## src/rtl/rob_retire_ctrl.sv

```systemverilog
// ROB retire controller: tracks allocated rows in allocation order and retires completed rows in that order.
// Optional ROB_RETIRE_STATS_EN adds stall_cnt and max_occ statistics outputs.
module rob_retire_ctrl #(
  parameter int ID_WIDTH        = 4,
  parameter int MAX_OUTSTANDING = 16,
  parameter int UID_WIDTH       = $clog2(MAX_OUTSTANDING)
) (
  input  logic                 clk,
  input  logic                 rst,
  input  logic                 alloc_valid,
  output logic                 alloc_ready,
  input  logic [UID_WIDTH-1:0] alloc_uid,
  input  logic [ID_WIDTH-1:0]  alloc_id,
  input  logic                 cpl_valid,
  input  logic [UID_WIDTH-1:0] cpl_uid,
  output logic                 rel_valid,
  input  logic                 rel_ready,
  output logic [UID_WIDTH-1:0] rel_uid,
  output logic [ID_WIDTH-1:0]  rel_id,
  output logic [UID_WIDTH:0]   occupancy,
  output logic                 err_alloc,
  output logic                 err_cpl
`ifdef ROB_RETIRE_STATS_EN
  ,
  output logic [15:0]          stall_cnt,
  output logic [UID_WIDTH:0]   max_occ
`endif
);

  localparam logic [UID_WIDTH:0] PTR_ONE = (UID_WIDTH+1)'(1);

  logic [UID_WIDTH:0]         wr_ptr, rd_ptr;
  logic [MAX_OUTSTANDING-1:0] in_use, done;
  logic [MAX_OUTSTANDING-1:0] in_use_nxt, done_nxt;
  logic [UID_WIDTH-1:0]       q_uid [MAX_OUTSTANDING];
  logic [ID_WIDTH-1:0]        q_id  [MAX_OUTSTANDING];
  logic                       full, empty, push, pop;
  logic [UID_WIDTH-1:0]       head_uid;
  logic [ID_WIDTH-1:0]        head_id;
  logic                       alloc_clash, cpl_ok;

  assign empty    = (wr_ptr == rd_ptr);
  assign full     = (wr_ptr[UID_WIDTH-1:0] == rd_ptr[UID_WIDTH-1:0]) &&
                    (wr_ptr[UID_WIDTH] != rd_ptr[UID_WIDTH]);
  assign head_uid = q_uid[rd_ptr[UID_WIDTH-1:0]];
  assign head_id  = q_id[rd_ptr[UID_WIDTH-1:0]];

  assign alloc_ready = !full;
  assign rel_valid   = !empty && done[head_uid];
  assign rel_uid     = empty ? '0 : head_uid;
  assign rel_id      = empty ? '0 : head_id;
  assign occupancy   = wr_ptr - rd_ptr;

  assign push = alloc_valid && !full;
  assign pop  = rel_valid && rel_ready;

  // A row being retired this cycle may be reallocated in the same cycle without error.
  assign alloc_clash = in_use[alloc_uid] && !(pop && (head_uid == alloc_uid));
  assign cpl_ok      = in_use[cpl_uid] && !done[cpl_uid];

  always_comb begin
    in_use_nxt = in_use;
    done_nxt   = done;
    if (pop) begin
      in_use_nxt[head_uid] = 1'b0;
      done_nxt[head_uid]   = 1'b0;
    end
    if (cpl_valid && cpl_ok)
      done_nxt[cpl_uid] = 1'b1;
    if (push) begin
      in_use_nxt[alloc_uid] = 1'b1;
      done_nxt[alloc_uid]   = 1'b0;
    end
  end

  always_ff @(posedge clk or posedge rst) begin
    if (rst) begin
      wr_ptr    <= '0;
      rd_ptr    <= '0;
      in_use    <= '0;
      done      <= '0;
      err_alloc <= 1'b0;
      err_cpl   <= 1'b0;
    end else begin
      if (push) wr_ptr <= wr_ptr + PTR_ONE;
      if (pop)  rd_ptr <= rd_ptr + PTR_ONE;
      in_use    <= in_use_nxt;
      done      <= done_nxt;
      err_alloc <= err_alloc | (push && alloc_clash);
      err_cpl   <= err_cpl | (cpl_valid && !cpl_ok);
    end
  end

  // Storage is qualified by the pointers, so it needs no reset.
  always_ff @(posedge clk) begin
    if (push) begin
      q_uid[wr_ptr[UID_WIDTH-1:0]] <= alloc_uid;
      q_id[wr_ptr[UID_WIDTH-1:0]]  <= alloc_id;
    end
  end

`ifdef ROB_RETIRE_STATS_EN
  logic [UID_WIDTH:0] occ_nxt;

  assign occ_nxt = (wr_ptr + (push ? PTR_ONE : '0)) - (rd_ptr + (pop ? PTR_ONE : '0));

  always_ff @(posedge clk or posedge rst) begin
    if (rst) begin
      stall_cnt <= '0;
      max_occ   <= '0;
    end else begin
      if (rel_valid && !rel_ready && (stall_cnt != 16'hFFFF))
        stall_cnt <= stall_cnt + 16'd1;
      if (occ_nxt > max_occ)
        max_occ <= occ_nxt;
    end
  end
`endif

endmodule

```

## config.mk

```make
export PLATFORM = asap7
export DESIGN_NAME = rob_retire_ctrl
export DESIGN_NICKNAME = d
export VERILOG_FILES = /design/src/rtl/rob_retire_ctrl.sv
export SDC_FILE = /design/constraint.sdc
export NUM_CORES = 1
export LEC_CHECK = 0
export BUFFER_PORTS_ARGS = -buffer_cell BUFx2_ASAP7_75t_R
export CAP_MARGIN = 5
export CELL_PAD_IN_SITES_DETAIL_PLACEMENT = 0
export CELL_PAD_IN_SITES_GLOBAL_PLACEMENT = 2
export CORE_MARGIN = 1
export CORE_UTILIZATION = 42
export CORNER = BC
export DETAILED_ROUTE_END_ITERATION = 10
export PLACE_DENSITY = 0.79
export RECOVER_POWER = 25
export SETUP_SLACK_MARGIN = 15.0
export SYNTH_ARGS = -nofsm -noshare
export SYNTH_HDL_FRONTEND = slang
export SYNTH_SLANG_ARGS = --single-unit
```

## constraint.sdc

```tcl
# times in ps, capacitances in fF
create_clock -name clk -period 500 [get_ports clk]
set_input_delay 50 -clock clk [delete_from_list [all_inputs] [get_ports clk]]
set_output_delay 50 -clock clk [all_outputs]
set_load 5 [all_outputs]
```

# Word level (Yosys, flattened, before mapping)

Memories as Yosys holds them, arrays and structs flattened.
Cells that the tools add are included.

Register bits after elaboration: 44
Bits in writable memories: 128
Input port bits: 17
Output and inout bits: 17
Word-level logic and storage cells: 71
Memories: 2

Memory list:

| name  | words | width | read ports | clocked after Yosys merged registers in | wr ports | line | text |
|---|---|---|---|---|---|---|---|
| q_id  | 16    | 4     | 1          | 0                                       | 1        | 36   | `logic [ID_WIDTH-1:0] q_id [MAX_OUTSTANDING];` |
| q_uid | 16    | 4     | 1          | 0                                       | 1        | 35   | `logic [UID_WIDTH-1:0] q_uid [MAX_OUTSTANDING];` |

Add/subtract/negate cells: 3
$lt $le $gt $ge: 6
Equal/unequal tests: 4
Muxes and demuxes: 23
Bitwise gates (word level): 9
Reductions and logical operators: 18

Operators by type and width:

| operator            | number |
|---|---|
| $mux 16             | 5 |
| $and 16x16->16      | 3 |
| $not 16->16         | 2 |
| $or 16x16->16       | 2 |
| $bmux 1 s4          | 4 |
| $lt 4x5->1 const B  | 3 |
| $logic_and 1x1->1   | 13 |
| $demux 1 s4         | 3 |
| $ge 4x1->1 const B  | 3 |
| $add 5x1->5 const B | 2 |
| $mux 1              | 9 |
| $eq 4x4->1          | 2 |
| $mux 4              | 2 |
| $eq 5x5->1          | 1 |
| $logic_not 1->1     | 5 |
| $sub 5x5->5         | 1 |
| $or 1x1->1          | 2 |
| $ne 1x1->1          | 1 |

# Longest topological paths before layout

Gate-level depths: netlist of the first run.
An unclocked memory read counts as a cell.

Word-level depth: 12
Mapped depth: 14

# Worst setup path after synthesis of the first run

Ideal clock, no wire load.

Path type: register to register
Start: register rd_ptr[2]
End: register rd_ptr[4]
Setup time: 14.7 ps
Arrival: 349.5 ps
Required time: 485.3 ps
Path slack: 135.9 ps
Stages on the path, launching flop included: 14
Clock period less this slack: 364.1 ps
Cells stage by stage: DFFASRHQNx1 INVx3 BUFx6f BUFx4f OA211x2 NOR2x1 AOI211x1 OR4x1 OA22x2 AO22x2 OR4x1 BUFx6f OR5x1 XOR2x2

Word-level cells in the longest chain between the ends: 5

Ends and longest elaborated chain:

| item                         | line | text |
|---|---|---|
| from (decl)                  | 32   | `logic [UID_WIDTH:0] wr_ptr, rd_ptr;` |
| from (signal assigned)       | 86   | `if (pop) rd_ptr <= rd_ptr + PTR_ONE;` |
| $mem_v2 16x4                 | -    |  |
| $bmux 1 s4                   | 49   | `assign rel_valid = !empty && done[head_uid];` |
| $mux 1 (not written as such) | 49   |  |
| $logic_and 1x1->1            | 49   |  |
| $logic_and 1x1->1            | 55   | `assign pop = rel_valid && rel_ready;` |

Several ways; a longest one is shown, not always the timed one. The select of a mux whose other input is x is not followed.
A chain may end at the register's enable or synchronous reset.

# Final worst setup path of the first run

Start: register rd_ptr[0]
End: output port rel_valid

Word-level cells in the longest chain between the ends: 4

Ends and longest elaborated chain:

| item                         | line | text |
|---|---|---|
| $mem_v2 16x4                 | -    |  |
| $bmux 1 s4                   | 49   |  |
| $mux 1 (not written as such) | 49   |  |
| $logic_and 1x1->1 (*)        | 49   |  |
| to (decl)                    | 16   | `output logic rel_valid,` |

Mark *: on every way between the ends. The rest lies on a longest branch, timed or not. The select of a mux whose other input is x is not followed.

==> impl_metrics.yaml, run 1 <==
outcome:
  status: "complete, no violations"
setup_path:
  regToRegEndpoint: "done[0]"
  timing_worst_setup_path_type: "flop to output pin"
  critPathCapture: "rel_valid"
  reg2reg_setup_slack_ps: 83
  startpoint_type: "flop"
  crit_path_end_kind: "output pin"
  rr_startpoint: "rd_ptr[0]"
  critical_path_arrival_ps: 403
  timing.critical_path.from: "rd_ptr[0]"
  crit_required_ps: 450
  worstPathMaxFanout: 65
  ff2ff_path_depth: 12
synthesis:
  synth.most_common_cell: "NAND2x1_ASAP7_75t_R"
  ys.flop_type: "DFFHQNx1_ASAP7_75t_R"
  synth_seq_area_share_pct: 38.64
  syn_area_cell_um2: 0.1282
  synth.largest_area_cell: "DFFHQNx1_ASAP7_75t_R"
  post-synth-top-area-fraction_pct: 26.70
  number_of_register_bits_inferred_by_synthesis: 172
  synth_top_cells_by_area: "DFFHQNx1_ASAP7_75t_R (27%), NAND2x1_ASAP7_75t_R (15%), DFFASRHQNx1_ASAP7_75t_R (12%), OA21x2_ASAP7_75t_R (11%), OA211x2_ASAP7_75t_R (6.1%)"
  ys_top_cells_by_count: "NAND2x1_ASAP7_75t_R (237), OA21x2_ASAP7_75t_R (148), DFFHQNx1_ASAP7_75t_R (128), INVx1_ASAP7_75t_R (106), BUFx2_ASAP7_75t_R (78)"
  warnings_from_yosys: 1
  syn_inst: 1090
  number_of_unique_standard_cell_types_used_by_synthesis: 41
  synth_area_um2: 139.8
  postSynth.asyncResetShare_pct: 25.58
hold_path:
  timing.hold.worst.class: "primary input to flop"
clock_network:
  tritoncts: "built"
  clock_pin_transition_on_the_worst_setup_and_hold_timing_paths_ps: 14
  max_buffers_root_to_sink: 2
  clock-root-buffer: "BUFx4_ASAP7_75t_R"
  htree_num_levels: 4
  number_of_buffers_created_by_cts: 17
  cts.sinks: 172
  clkLatencyLatePin_ps: 65
  cts_repair_resize_count: 0
timing:
  slew_headroom_pct: 36.04
  slew_viol_final: 0
  timing.final.ws_setup_ps: 47.44
  setup_total_negative_slack_ps: 0
  clock.fmax_mhz: 2210
  timing_worst_slew_pin_value_ps: 204.7
  post-route-min-period_ps: 452.6
  layout_worst_path_cycle_share_pct: 90.51
  grt_setup_unrepaired: "no"
  holdWs_ps: 12.77
  report.final.hold_viol_count: 0
  final.setup_skew_ps: 5.000
  setup-violations-final: 0
placed_design:
  detail_placement_hpwl_um: 1993
  gp_routability_congestion: 0.5638
  port_buffers: 33
  dp_worst_slack_ps: 94.80
final_layout:
  num_antenna_cells: 0
  finalCoreUtilization_pct: 44.79
  multi_input_area_um2: 74.05
  nFillCells: 1723
  num-nets-final: 1127
  syn_to_final_growth_pct: 5.487
  ff_latch_area_um2: 54.00
  proportion_of_layout_cells_with_a_drive_suffix_above_1_pct: 34.73
die:
  initial_utilization_pct: 42.46
  ios: 34
  die_outline_area_um2: 409.7
  floorplan.core_area_um2: 329.2
  placement_rows: 67
  chipWidth_um: 20.24
  die-height_um: 20.24
pwr:
  design_power_total_mw: 3.580
  vdd_drop_max_uv: 6037
  p_int_mw: 2.186
  power.switching_mw: 1.395
  part_of_the_total_power_dissipated_in_combinational_logic_pct: 54.2
  pwr-share-seq_pct: 32.2
  switching_share_pct: 38.95
  power.share.clock_pct: 13.6
  p_leak_nw: 87.04
  power.density_nw_per_um2: 24280
routing:
  detail_route_antenna_nets: 0
  vias: 9328
  avgViaCountPerCell: 7.439
  detail_route.iter0.violations: 193
  wl_per_cell_um: 2.387
  drtPass1Iterations: 4
  wl_um: 2993
  drc_errors: 0
grt:
  grt_pass1_vias: 8225
  grt.total_usage_pct: 8.972
  grt_first_pass_wirelength_um: 4580
  overflow: 0
  grt_max_degree: 66
flow_run:
  drv_cap: 0
==> routing by layer <==
layer | vias up | GRT usage (%) | part of all wire [%] | wire length [um]
M1 | 3613 | - | - | -
M6 | 0 | 0 | 0 | 0
M2 | 5349 | 22.61 | 46 | 1369
M3 | 335 | 17.58 | 48 | 1427
M4 | 31 | 1.810 | 5.4 | 162
M5 | 0 | 1.640 | 1.1 | 34
M7 | - | 0 | 0 | 0
==> power groups by stage <==
stage,Combinational (mW),Sequential [mW],Clock (mW)
final,1.94,1.15,0.487
after floorplan,1.77,1.14,0
after CTS,1.95,1.15,0.493
after detailed placement,1.94,1.17,0
after global placement,1.94,1.17,0
after global routing,2.03,1.17,0.508
==> registers in the layout, indices dropped and copies added (netlist names) <==
register   count
done          16
err_alloc      1
err_cpl        1
in_use        16
q_id          64
q_uid         64
rd_ptr         5
wr_ptr         5
==> worst min-delay path by stage <==
stage	start	endpoint	slack [ps]	depth (start not counted)
after detailed placement	in_use[12]	in_use[12]	40	1
after CTS	cpl_valid	err_cpl	9	3
final	cpl_valid	err_cpl	13	3
after global placement	in_use[12]	in_use[12]	40	1
after floorplan	in_use[12]	in_use[12]	37	1
after global routing	cpl_valid	err_cpl	9	3
==> worst max-delay path, stage by stage, from the launching register on <==
cell	delay, ps
DFFASRHQNx1_ASAP7_75t_R	46
BUFx6f_ASAP7_75t_R	28
OA211x2_ASAP7_75t_R	43
OR3x1_ASAP7_75t_R	20
AND3x1_ASAP7_75t_R	27
OR4x1_ASAP7_75t_R	44
OA22x2_ASAP7_75t_R	24
AO22x2_ASAP7_75t_R	20
OR3x1_ASAP7_75t_R	23
AOI21x1_ASAP7_75t_R	10
BUFx2_ASAP7_75t_R	20
==> cell usage in the layout, fill, tap and decap left out, types with 4 or more instances in the layout <==
cell type / count
AOI221x1_ASAP7_75t_R: 12
BUFx3_ASAP7_75t_R: 5
AND3x1_ASAP7_75t_R: 15
NAND2x1_ASAP7_75t_R: 237
XOR2x2_ASAP7_75t_R: 4
AOI21x1_ASAP7_75t_R: 6
AO21x1_ASAP7_75t_R: 21
OA22x2_ASAP7_75t_R: 4
AND4x1_ASAP7_75t_R: 7
XNOR2x2_ASAP7_75t_R: 13
AOI22x1_ASAP7_75t_R: 10
OR2x2_ASAP7_75t_R: 15
INVx3_ASAP7_75t_R: 6
DFFHQNx1_ASAP7_75t_R: 128
AND2x2_ASAP7_75t_R: 44
DFFASRHQNx1_ASAP7_75t_R: 44
BUFx2_ASAP7_75t_R: 37
AO211x2_ASAP7_75t_R: 6
TIEHIx1_ASAP7_75t_R: 44
INVx1_ASAP7_75t_R: 106
NOR2x1_ASAP7_75t_R: 9
OA21x2_ASAP7_75t_R: 148
OA211x2_ASAP7_75t_R: 73
AOI211x1_ASAP7_75t_R: 4
OR3x1_ASAP7_75t_R: 57
BUFx10_ASAP7_75t_R: 16
OR4x1_ASAP7_75t_R: 13
==> through the flow <==
| step | instances | instance area [um^2] |
|---|---|---|
| final | 1254 | 147.4 |
| after global placement | 1221 | 141.9 |
| after detailed placement | 1221 | 141.9 |
| after global routing | 1254 | 147.4 |
| after CTS | 1254 | 147.5 |
| after floorplan | 1133 | 141.7 |
==> cell families after synthesis <==
family                   Yosys count  share of synthesized area, %
buffers and inverters            196                         8.355
flip-flops                       172                         38.64
XOR/XNOR                          18                         2.076
AO/OA/AOI/OAI                    291                         24.10
AND/OR/NAND/NOR                  409                         26.37
adder cells (fa/ha/maj)            3                        0.4381
other                              1                       0.03129
==> area by class of cell <==
cell class / count / area share (%)
clock buffer: 22 / 3.115
clock inverter: 10 / 0.6230
inverter: 108 / 3.233
multi-input combinational: 721 / 50.22
sequential: 172 / 36.63
tap: 134 / 2.650
tie: 44 / 1.305
timing repair buffer: 43 / 2.225
==> what timing repair did <==
action                                 CTS  global route
setup buffers                            0             0
endpoints found under the hold margin    1             0
hold buffers                             1             0
setup endpoints to repair                0             0
No activity file was read; power rests on OpenSTA's default activity.
==> inputs of run 2 (changes only) <==
CORE_UTILIZATION = 45   (was 42)
PLACE_DENSITY = 0.84   (was 0.79)
clock period = 530 ps   (was 500 ps; I/O delays follow)
==> run 2 against run 1 <==
  * Combinational power is 6% lower
  * First-iteration DRC count is 13% lower
  * Highest routed layer unchanged
  * Largest cell class unchanged
  * Hold slack better by 3.1 ps
  * Power is 5.5% lower
==> impl_metrics.yaml, run 2 (synthesis results as in run 1) <==
timing:
  setup_total_negative_slack_ps: 0
  timing_worst_slew_pin_value_ps: 177.1
  layout_worst_path_cycle_share_pct: 92.02
  report.final.hold_viol_count: 0
  final.setup_skew_ps: 4.475
  grt_setup_unrepaired: "no"
  slew_viol_final: 0
  setup-violations-final: 0
  clock.fmax_mhz: 2050
  slew_headroom_pct: 44.66
  post-route-min-period_ps: 487.7
clock_network:
  htree_num_levels: 4
  tritoncts: "built"
  number_of_buffers_created_by_cts: 17
  clkLatencyLatePin_ps: 64
  clock-root-buffer: "BUFx4_ASAP7_75t_R"
  cts.repair_timing.setup_buffer_count: 0
  cts.sinks: 172
  cts_repair_resize_count: 0
  hold_buffer_count_at_cts: 0
  clock_pin_transition_on_the_worst_setup_and_hold_timing_paths_ps: 14
  max_buffers_root_to_sink: 2
pwr:
  p_leak_nw: 87.07
  vdd_drop_max_uv: 5233
  power.density_nw_per_um2: 22980
setup_path:
  cp_top_family: "compound AO/OA/AOI/OAI gates"
  crit_path_end_kind: "output pin"
  worstPathMaxFanout: 16
  startpoint_type: "flop"
  critical_path_arrival_ps: 435
  timing_worst_setup_path_type: "flop to output pin"
  timing.critical_path.from: "rd_ptr[0]"
  cp_cell_sequence: "INVx1, AO211x2, OA211x2, AOI211x1, OR4x1, OA22x2, AO22x2, OR3x1, AOI21x1, BUFx2"
  crit_buf_inv: 2
  rr_startpoint: "rd_ptr[0]"
  critical-path-slowest-cell: "DFFASRHQNx1_ASAP7_75t_R"
  crit_required_ps: 477
  critPathMaxStageDelay_ps: 82
die:
  initial_utilization_pct: 46.09
  placement_rows: 64
  chipWidth_um: 19.62
  ios: 34
  die-height_um: 19.62
  die_outline_area_um2: 385.1
  floorplan.core_area_um2: 303.3
final_layout:
  syn_to_final_growth_pct: 5.362
  finish.instance_area_um2: 147.3
  ff_latch_area_um2: 54.00
  num_antenna_cells: 0
  mostFrequentLayoutCells: "NAND2x1_ASAP7_75t_R (237), OA21x2_ASAP7_75t_R (148), DFFHQNx1_ASAP7_75t_R (128)"
  multi_input_area_um2: 74.05
  layout.cells.most_common: "NAND2x1_ASAP7_75t_R"
  proportion_of_layout_cells_with_a_drive_suffix_above_1_pct: 34.58
  num-nets-final: 1127
  nFillCells: 1605
hold_path:
  hp-start: "cpl_valid"
  timing.hold.worst.class: "primary input to flop"
routing:
  drtPass1Iterations: 4
  detail_route_antenna_nets: 0
  detail_route.iter0.violations: 168
  m2_length_um: 1304
  m3RoutedLength_um: 1501
  wl_um: 3011
  wl_per_cell_um: 2.415
  drc_errors: 0
  avgViaCountPerCell: 7.569
  vias: 9439
  dr_wl_m4_um: 178
placed_design:
  port_buffers: 33
  gp_routability_congestion: 0.5958
  detail_placement_hpwl_um: 2068
  dpl_cell_area_um2: 141.7
outcome:
  status: "complete, no violations"
grt:
  grt_max_degree: 55
  grt_pass1_vias: 8197
  overflow: 0
  grt.total_usage_pct: 9.562
  grt_first_pass_wirelength_um: 4575
flow_run:
  drv_cap: 0
==> run 2: cell count changes in the layout (fill, tap and decap cells not counted) <==
cell                change
INVx4_ASAP7_75t_R       +2
BUFx12_ASAP7_75t_R      +1
INVx1_ASAP7_75t_R       +1
INVx6_ASAP7_75t_R       -3
INVx5_ASAP7_75t_R       +1
BUFx3_ASAP7_75t_R       +1
INVx3_ASAP7_75t_R       -4
==> run 2: layout make-up <==
cell class | instances | share of cell area (%)
flip-flops and latches | 172 | 36.67
multi-input cells | 721 | 50.28
well taps | 128 | 2.534
clock inverters | 7 | 0.4158
repair buffers | 43 | 2.237
tie cells | 44 | 1.307
clock buffers | 24 | 3.326
inverters | 108 | 3.227
==> run 2: worst paths after layout <==
kind	end	slack, ps	cells past startpoint
max	rel_valid	42	10
min	err_cpl	16	3
max reg2reg	done[0]	88	11
min reg2reg	in_use[12]	39	1
max in group asynchronous	done[3]	455	3
min in group asynchronous	wr_ptr[3]	27	3
==> run 2: per-layer routing <==
layer / global-route usage [%] / up-vias / part of all wire (%)
M1: - / 3612 / -
M2: 23.58 / 5394 / 43
M3: 19.41 / 410 / 50
M4: 1.856 / 23 / 5.9
M5: 1.493 / 0 / 0.86
M6: 0 / 0 / 0
M7: 0 / - / 0
==> run 2: per-stage QoR <==
step | worst slack [ps] | util [%] | total power, mW | instances | hold WS [ps]
floorplan | 165.9 | - | 2.744 | 1133 | 37.21
global placement | 117.5 | 46.74 | 2.938 | 1215 | 38.75
detailed placement | 112.3 | 46.74 | 2.940 | 1215 | 38.97
CTS | 61.27 | 48.55 | 3.394 | 1246 | 1.926
global route | 22.40 | 48.56 | 3.498 | 1247 | 12.19
finish | 42.28 | 48.56 | 3.384 | 1247 | 15.91
==> run 2: worst register-to-register path: stages (launching register included) <==
cell	delay (ps)
DFFASRHQNx1_ASAP7_75t_R	82
INVx1_ASAP7_75t_R	75
AO211x2_ASAP7_75t_R	40
OA211x2_ASAP7_75t_R	22
AOI211x1_ASAP7_75t_R	11
OR4x1_ASAP7_75t_R	43
OA22x2_ASAP7_75t_R	25
AO22x2_ASAP7_75t_R	20
OR4x1_ASAP7_75t_R	36
BUFx3_ASAP7_75t_R	32
NOR2x1_ASAP7_75t_R	29
AOI221x1_ASAP7_75t_R	19
==> run 2: where the power goes <==
part	total (mW)	internal, mW	switching [mW]
Clock	0.460	0.265	0.195
Combinational	1.82	0.919	0.896
Sequential	1.11	0.890	0.219
==> inputs of run 3 (changes only) <==
ABC_AREA = 1   (was unset)
==> run 3 against run 2 <==
  * Die area grew 0.98%
  * Largest cell class unchanged
  * Sequential cell count is the same
  * Synthesized cell count grew 2.4%
  * Critical path depth grew 2
==> impl_metrics.yaml, run 3 <==
outcome:
  status: "complete, no violations"
setup_path:
  timing_worst_setup_path_type: "flop to output pin"
  critical_path_arrival_ps: 438
  worstPathMaxFanout: 27
  crit_required_ps: 477
  rr_startpoint: "rd_ptr[0]"
  timing.critical_path.from: "rd_ptr[0]"
  ff2ff_path_depth: 15
  crit_path_end_kind: "output pin"
  startpoint_type: "flop"
  reg2reg_setup_slack_ps: 66
synthesis:
  synthXorXnorAreaFrac_pct: 1.940
  yosys.area_share.adder_pct: 0.4333
  synth_top_cells_by_area: "DFFHQNx1_ASAP7_75t_R (26%), DFFASRHQNx1_ASAP7_75t_R (12%), NAND2x1_ASAP7_75t_R (8.8%), NOR2x1_ASAP7_75t_R (8.2%), AO21x1_ASAP7_75t_R (7.4%)"
  synth_seq_area_share_pct: 38.22
  syn_inst: 1116
  warnings_from_yosys: 1
  ys.flop_type: "DFFHQNx1_ASAP7_75t_R"
  combinational_family_with_the_most_area_after_synthesis: "compound AO/OA/AOI/OAI gates"
  post-synth-top-area-fraction_pct: 26.41
  synth_simple_gate_area_share_pct: 22.81
  synth.largest_area_cell: "DFFHQNx1_ASAP7_75t_R"
  syn_area_cell_um2: 0.1266
  synth.most_common_cell: "NAND2x1_ASAP7_75t_R"
  postSynth.asyncResetShare_pct: 25.58
  synth_area_um2: 141.3
  ys_top_cells_by_count: "NAND2x1_ASAP7_75t_R (142), NOR2x1_ASAP7_75t_R (133), DFFHQNx1_ASAP7_75t_R (128), INVx1_ASAP7_75t_R (127), AO21x1_ASAP7_75t_R (119)"
  number_of_register_bits_inferred_by_synthesis: 172
  synth_compound_area_share_pct: 28.26
  number_of_unique_standard_cell_types_used_by_synthesis: 36
timing:
  setup_total_negative_slack_ps: 0
  layout_worst_path_cycle_share_pct: 92.59
  final.setup_skew_ps: 5.908
  slew_viol_final: 0
  timing_worst_slew_pin_value_ps: 164.0
  post-route-min-period_ps: 490.7
  grt_setup_unrepaired: "no"
  report.final.hold_viol_count: 0
  slew_headroom_pct: 48.75
  clock.fmax_mhz: 2038
  setup-violations-final: 0
pwr:
  p_leak_nw: 82.36
  power.share.clock_pct: 14.4
  power.switching_mw: 1.453
  vdd_drop_max_uv: 5095
  power.density_nw_per_um2: 21820
  switching_share_pct: 43.81
  pwr-share-seq_pct: 31.7
  p_int_mw: 1.864
  part_of_the_total_power_dissipated_in_combinational_logic_pct: 53.9
  design_power_total_mw: 3.317
flow_run:
  drv_cap: 0
placed_design:
  gp_routability_congestion: 0.5665
  dpl.cell_count: 1261
  detail_placement_hpwl_um: 2202
  port_buffers: 33
routing:
  detail_route.iter0.violations: 178
  wl_um: 3159
  detail_route_antenna_nets: 0
  drtPass1Iterations: 4
  vias: 9625
  drc_errors: 0
  avgViaCountPerCell: 7.421
  wl_per_cell_um: 2.436
die:
  floorplan.core_area_um2: 309.9
  chipWidth_um: 19.72
  die_outline_area_um2: 388.9
  die-height_um: 19.72
  placement_rows: 65
  initial_utilization_pct: 45.60
  ios: 34
final_layout:
  mostFrequentLayoutCells: "NAND2x1_ASAP7_75t_R (142), NOR2x1_ASAP7_75t_R (133), INVx1_ASAP7_75t_R (128), DFFHQNx1_ASAP7_75t_R (128), AO21x1_ASAP7_75t_R (119)"
  proportion_of_layout_cells_with_a_drive_suffix_above_1_pct: 19.88
  num_antenna_cells: 0
  num-nets-final: 1174
  cell_count_final_fillers_out: 1297
  finalCoreUtilization_pct: 49.06
  ff_latch_area_um2: 54.00
  nFillCells: 1678
  layout.cells.most_common: "NAND2x1_ASAP7_75t_R"
  multi_input_area_um2: 75.52
  syn_to_final_growth_pct: 7.594
clock_network:
  cts.sinks: 172
  cts_repair_resize_count: 0
  clock_pin_transition_on_the_worst_setup_and_hold_timing_paths_ps: 16
  max_buffers_root_to_sink: 2
  number_of_buffers_created_by_cts: 17
  htree_num_levels: 4
  clkLatencyLatePin_ps: 67
  tritoncts: "built"
  clock-root-buffer: "BUFx4_ASAP7_75t_R"
hold_path:
  hp-start: "rel_ready"
  worst_hold_path.num_cells: 3
  timing.hold.worst.class: "primary input to flop"
grt:
  grt_first_pass_wirelength_um: 4751
  grt.total_usage_pct: 9.995
  grt_pass1_vias: 8248
  overflow: 0
  grt_max_degree: 45
-- run 3: cell types whose count changed after synthesis, sizes merged, moves of 18 or more --
cell	delta
AO21	+98
INV	+23
NOR2	+125
BUF	-18
NAND2	-93
OR3	-57
AOI21	+44
OA21	-55
OAI21	+63
OA211	-67
-- run 3: metrics by stage --
step | hold slack, ps | area (um^2) | worst slack, ps
finish | 9.934 | 152.0 | 39.29
global route | 6.710 | 152.0 | 22.46
CTS | 8.217 | 151.9 | 34.86
detailed placement | 37.32 | 144.4 | 85.80
global placement | 36.99 | 144.4 | 93.51
floorplan | 35.78 | 143.2 | 206.7
-- run 3: final timing paths --
path,endpoint
worst max-delay path,rel_valid
worst min-delay path,rd_ptr[4]
worst max register to register,done[9]
worst min register to register,err_cpl
max in group asynchronous,in_use[15]
min in group asynchronous,wr_ptr[0]
-- run 3: cell type report --
| cell class | instances | area share [%] |
|---|---|---|
| clock buffer | 18 | 2.503 |
| clock inverter | 14 | 2.378 |
| inverter | 131 | 3.807 |
| multi-input combinational | 742 | 49.67 |
| sequential | 172 | 35.52 |
| tap | 130 | 2.493 |
| tie | 44 | 1.266 |
| timing repair buffer | 46 | 2.359 |
-- run 3: power groups by stage --
stage	Clock, mW	Combinational, mW	Sequential (mW)
floorplan	0	1.61	1.05
global placement	0	1.78	1.08
detailed placement	0	1.78	1.07
CTS	0.483	1.78	1.06
global route	0.497	1.87	1.06
finish	0.479	1.79	1.05
-- run 3: timing repair --
action / CTS / global route
setup buffers: 0 / 3
hold buffers: 1 / 0
setup endpoints to repair: 0 / 1
hold endpoints to repair: 1 / 0
-- run 3: logic make-up after synthesis --
family	count (synthesis)
and+or+nand+nor	347
xor gates and xnor gates	17
buffers and inverters	201
adders and majority gates	3
AOI/OAI and AO/OA	375
DFF	172
other	1
-- run 3: worst max-delay path, cell delays in order (launching register included) --
cell and delay (ps):
DFFASRHQNx1_ASAP7_75t_R 58, BUFx3_ASAP7_75t_R 36, NAND2x1_ASAP7_75t_R 60, OAI22x1_ASAP7_75t_R 17
OAI21x1_ASAP7_75t_R 13, AOI21x1_ASAP7_75t_R 11, NOR2x1_ASAP7_75t_R 42, INVx1_ASAP7_75t_R 38
OAI21x1_ASAP7_75t_R 12, AOI21x1_ASAP7_75t_R 9, NOR2x1_ASAP7_75t_R 10, AOI21x1_ASAP7_75t_R 15
BUFx2_ASAP7_75t_R 28
-- run 3: layer usage --
metal / track usage [%] / wire (um)
M7: 0 / 0
M6: 0 / 3
M5: 1.768 / 47
M4: 2.540 / 255
M3: 17.22 / 1343
M2: 27.62 / 1510
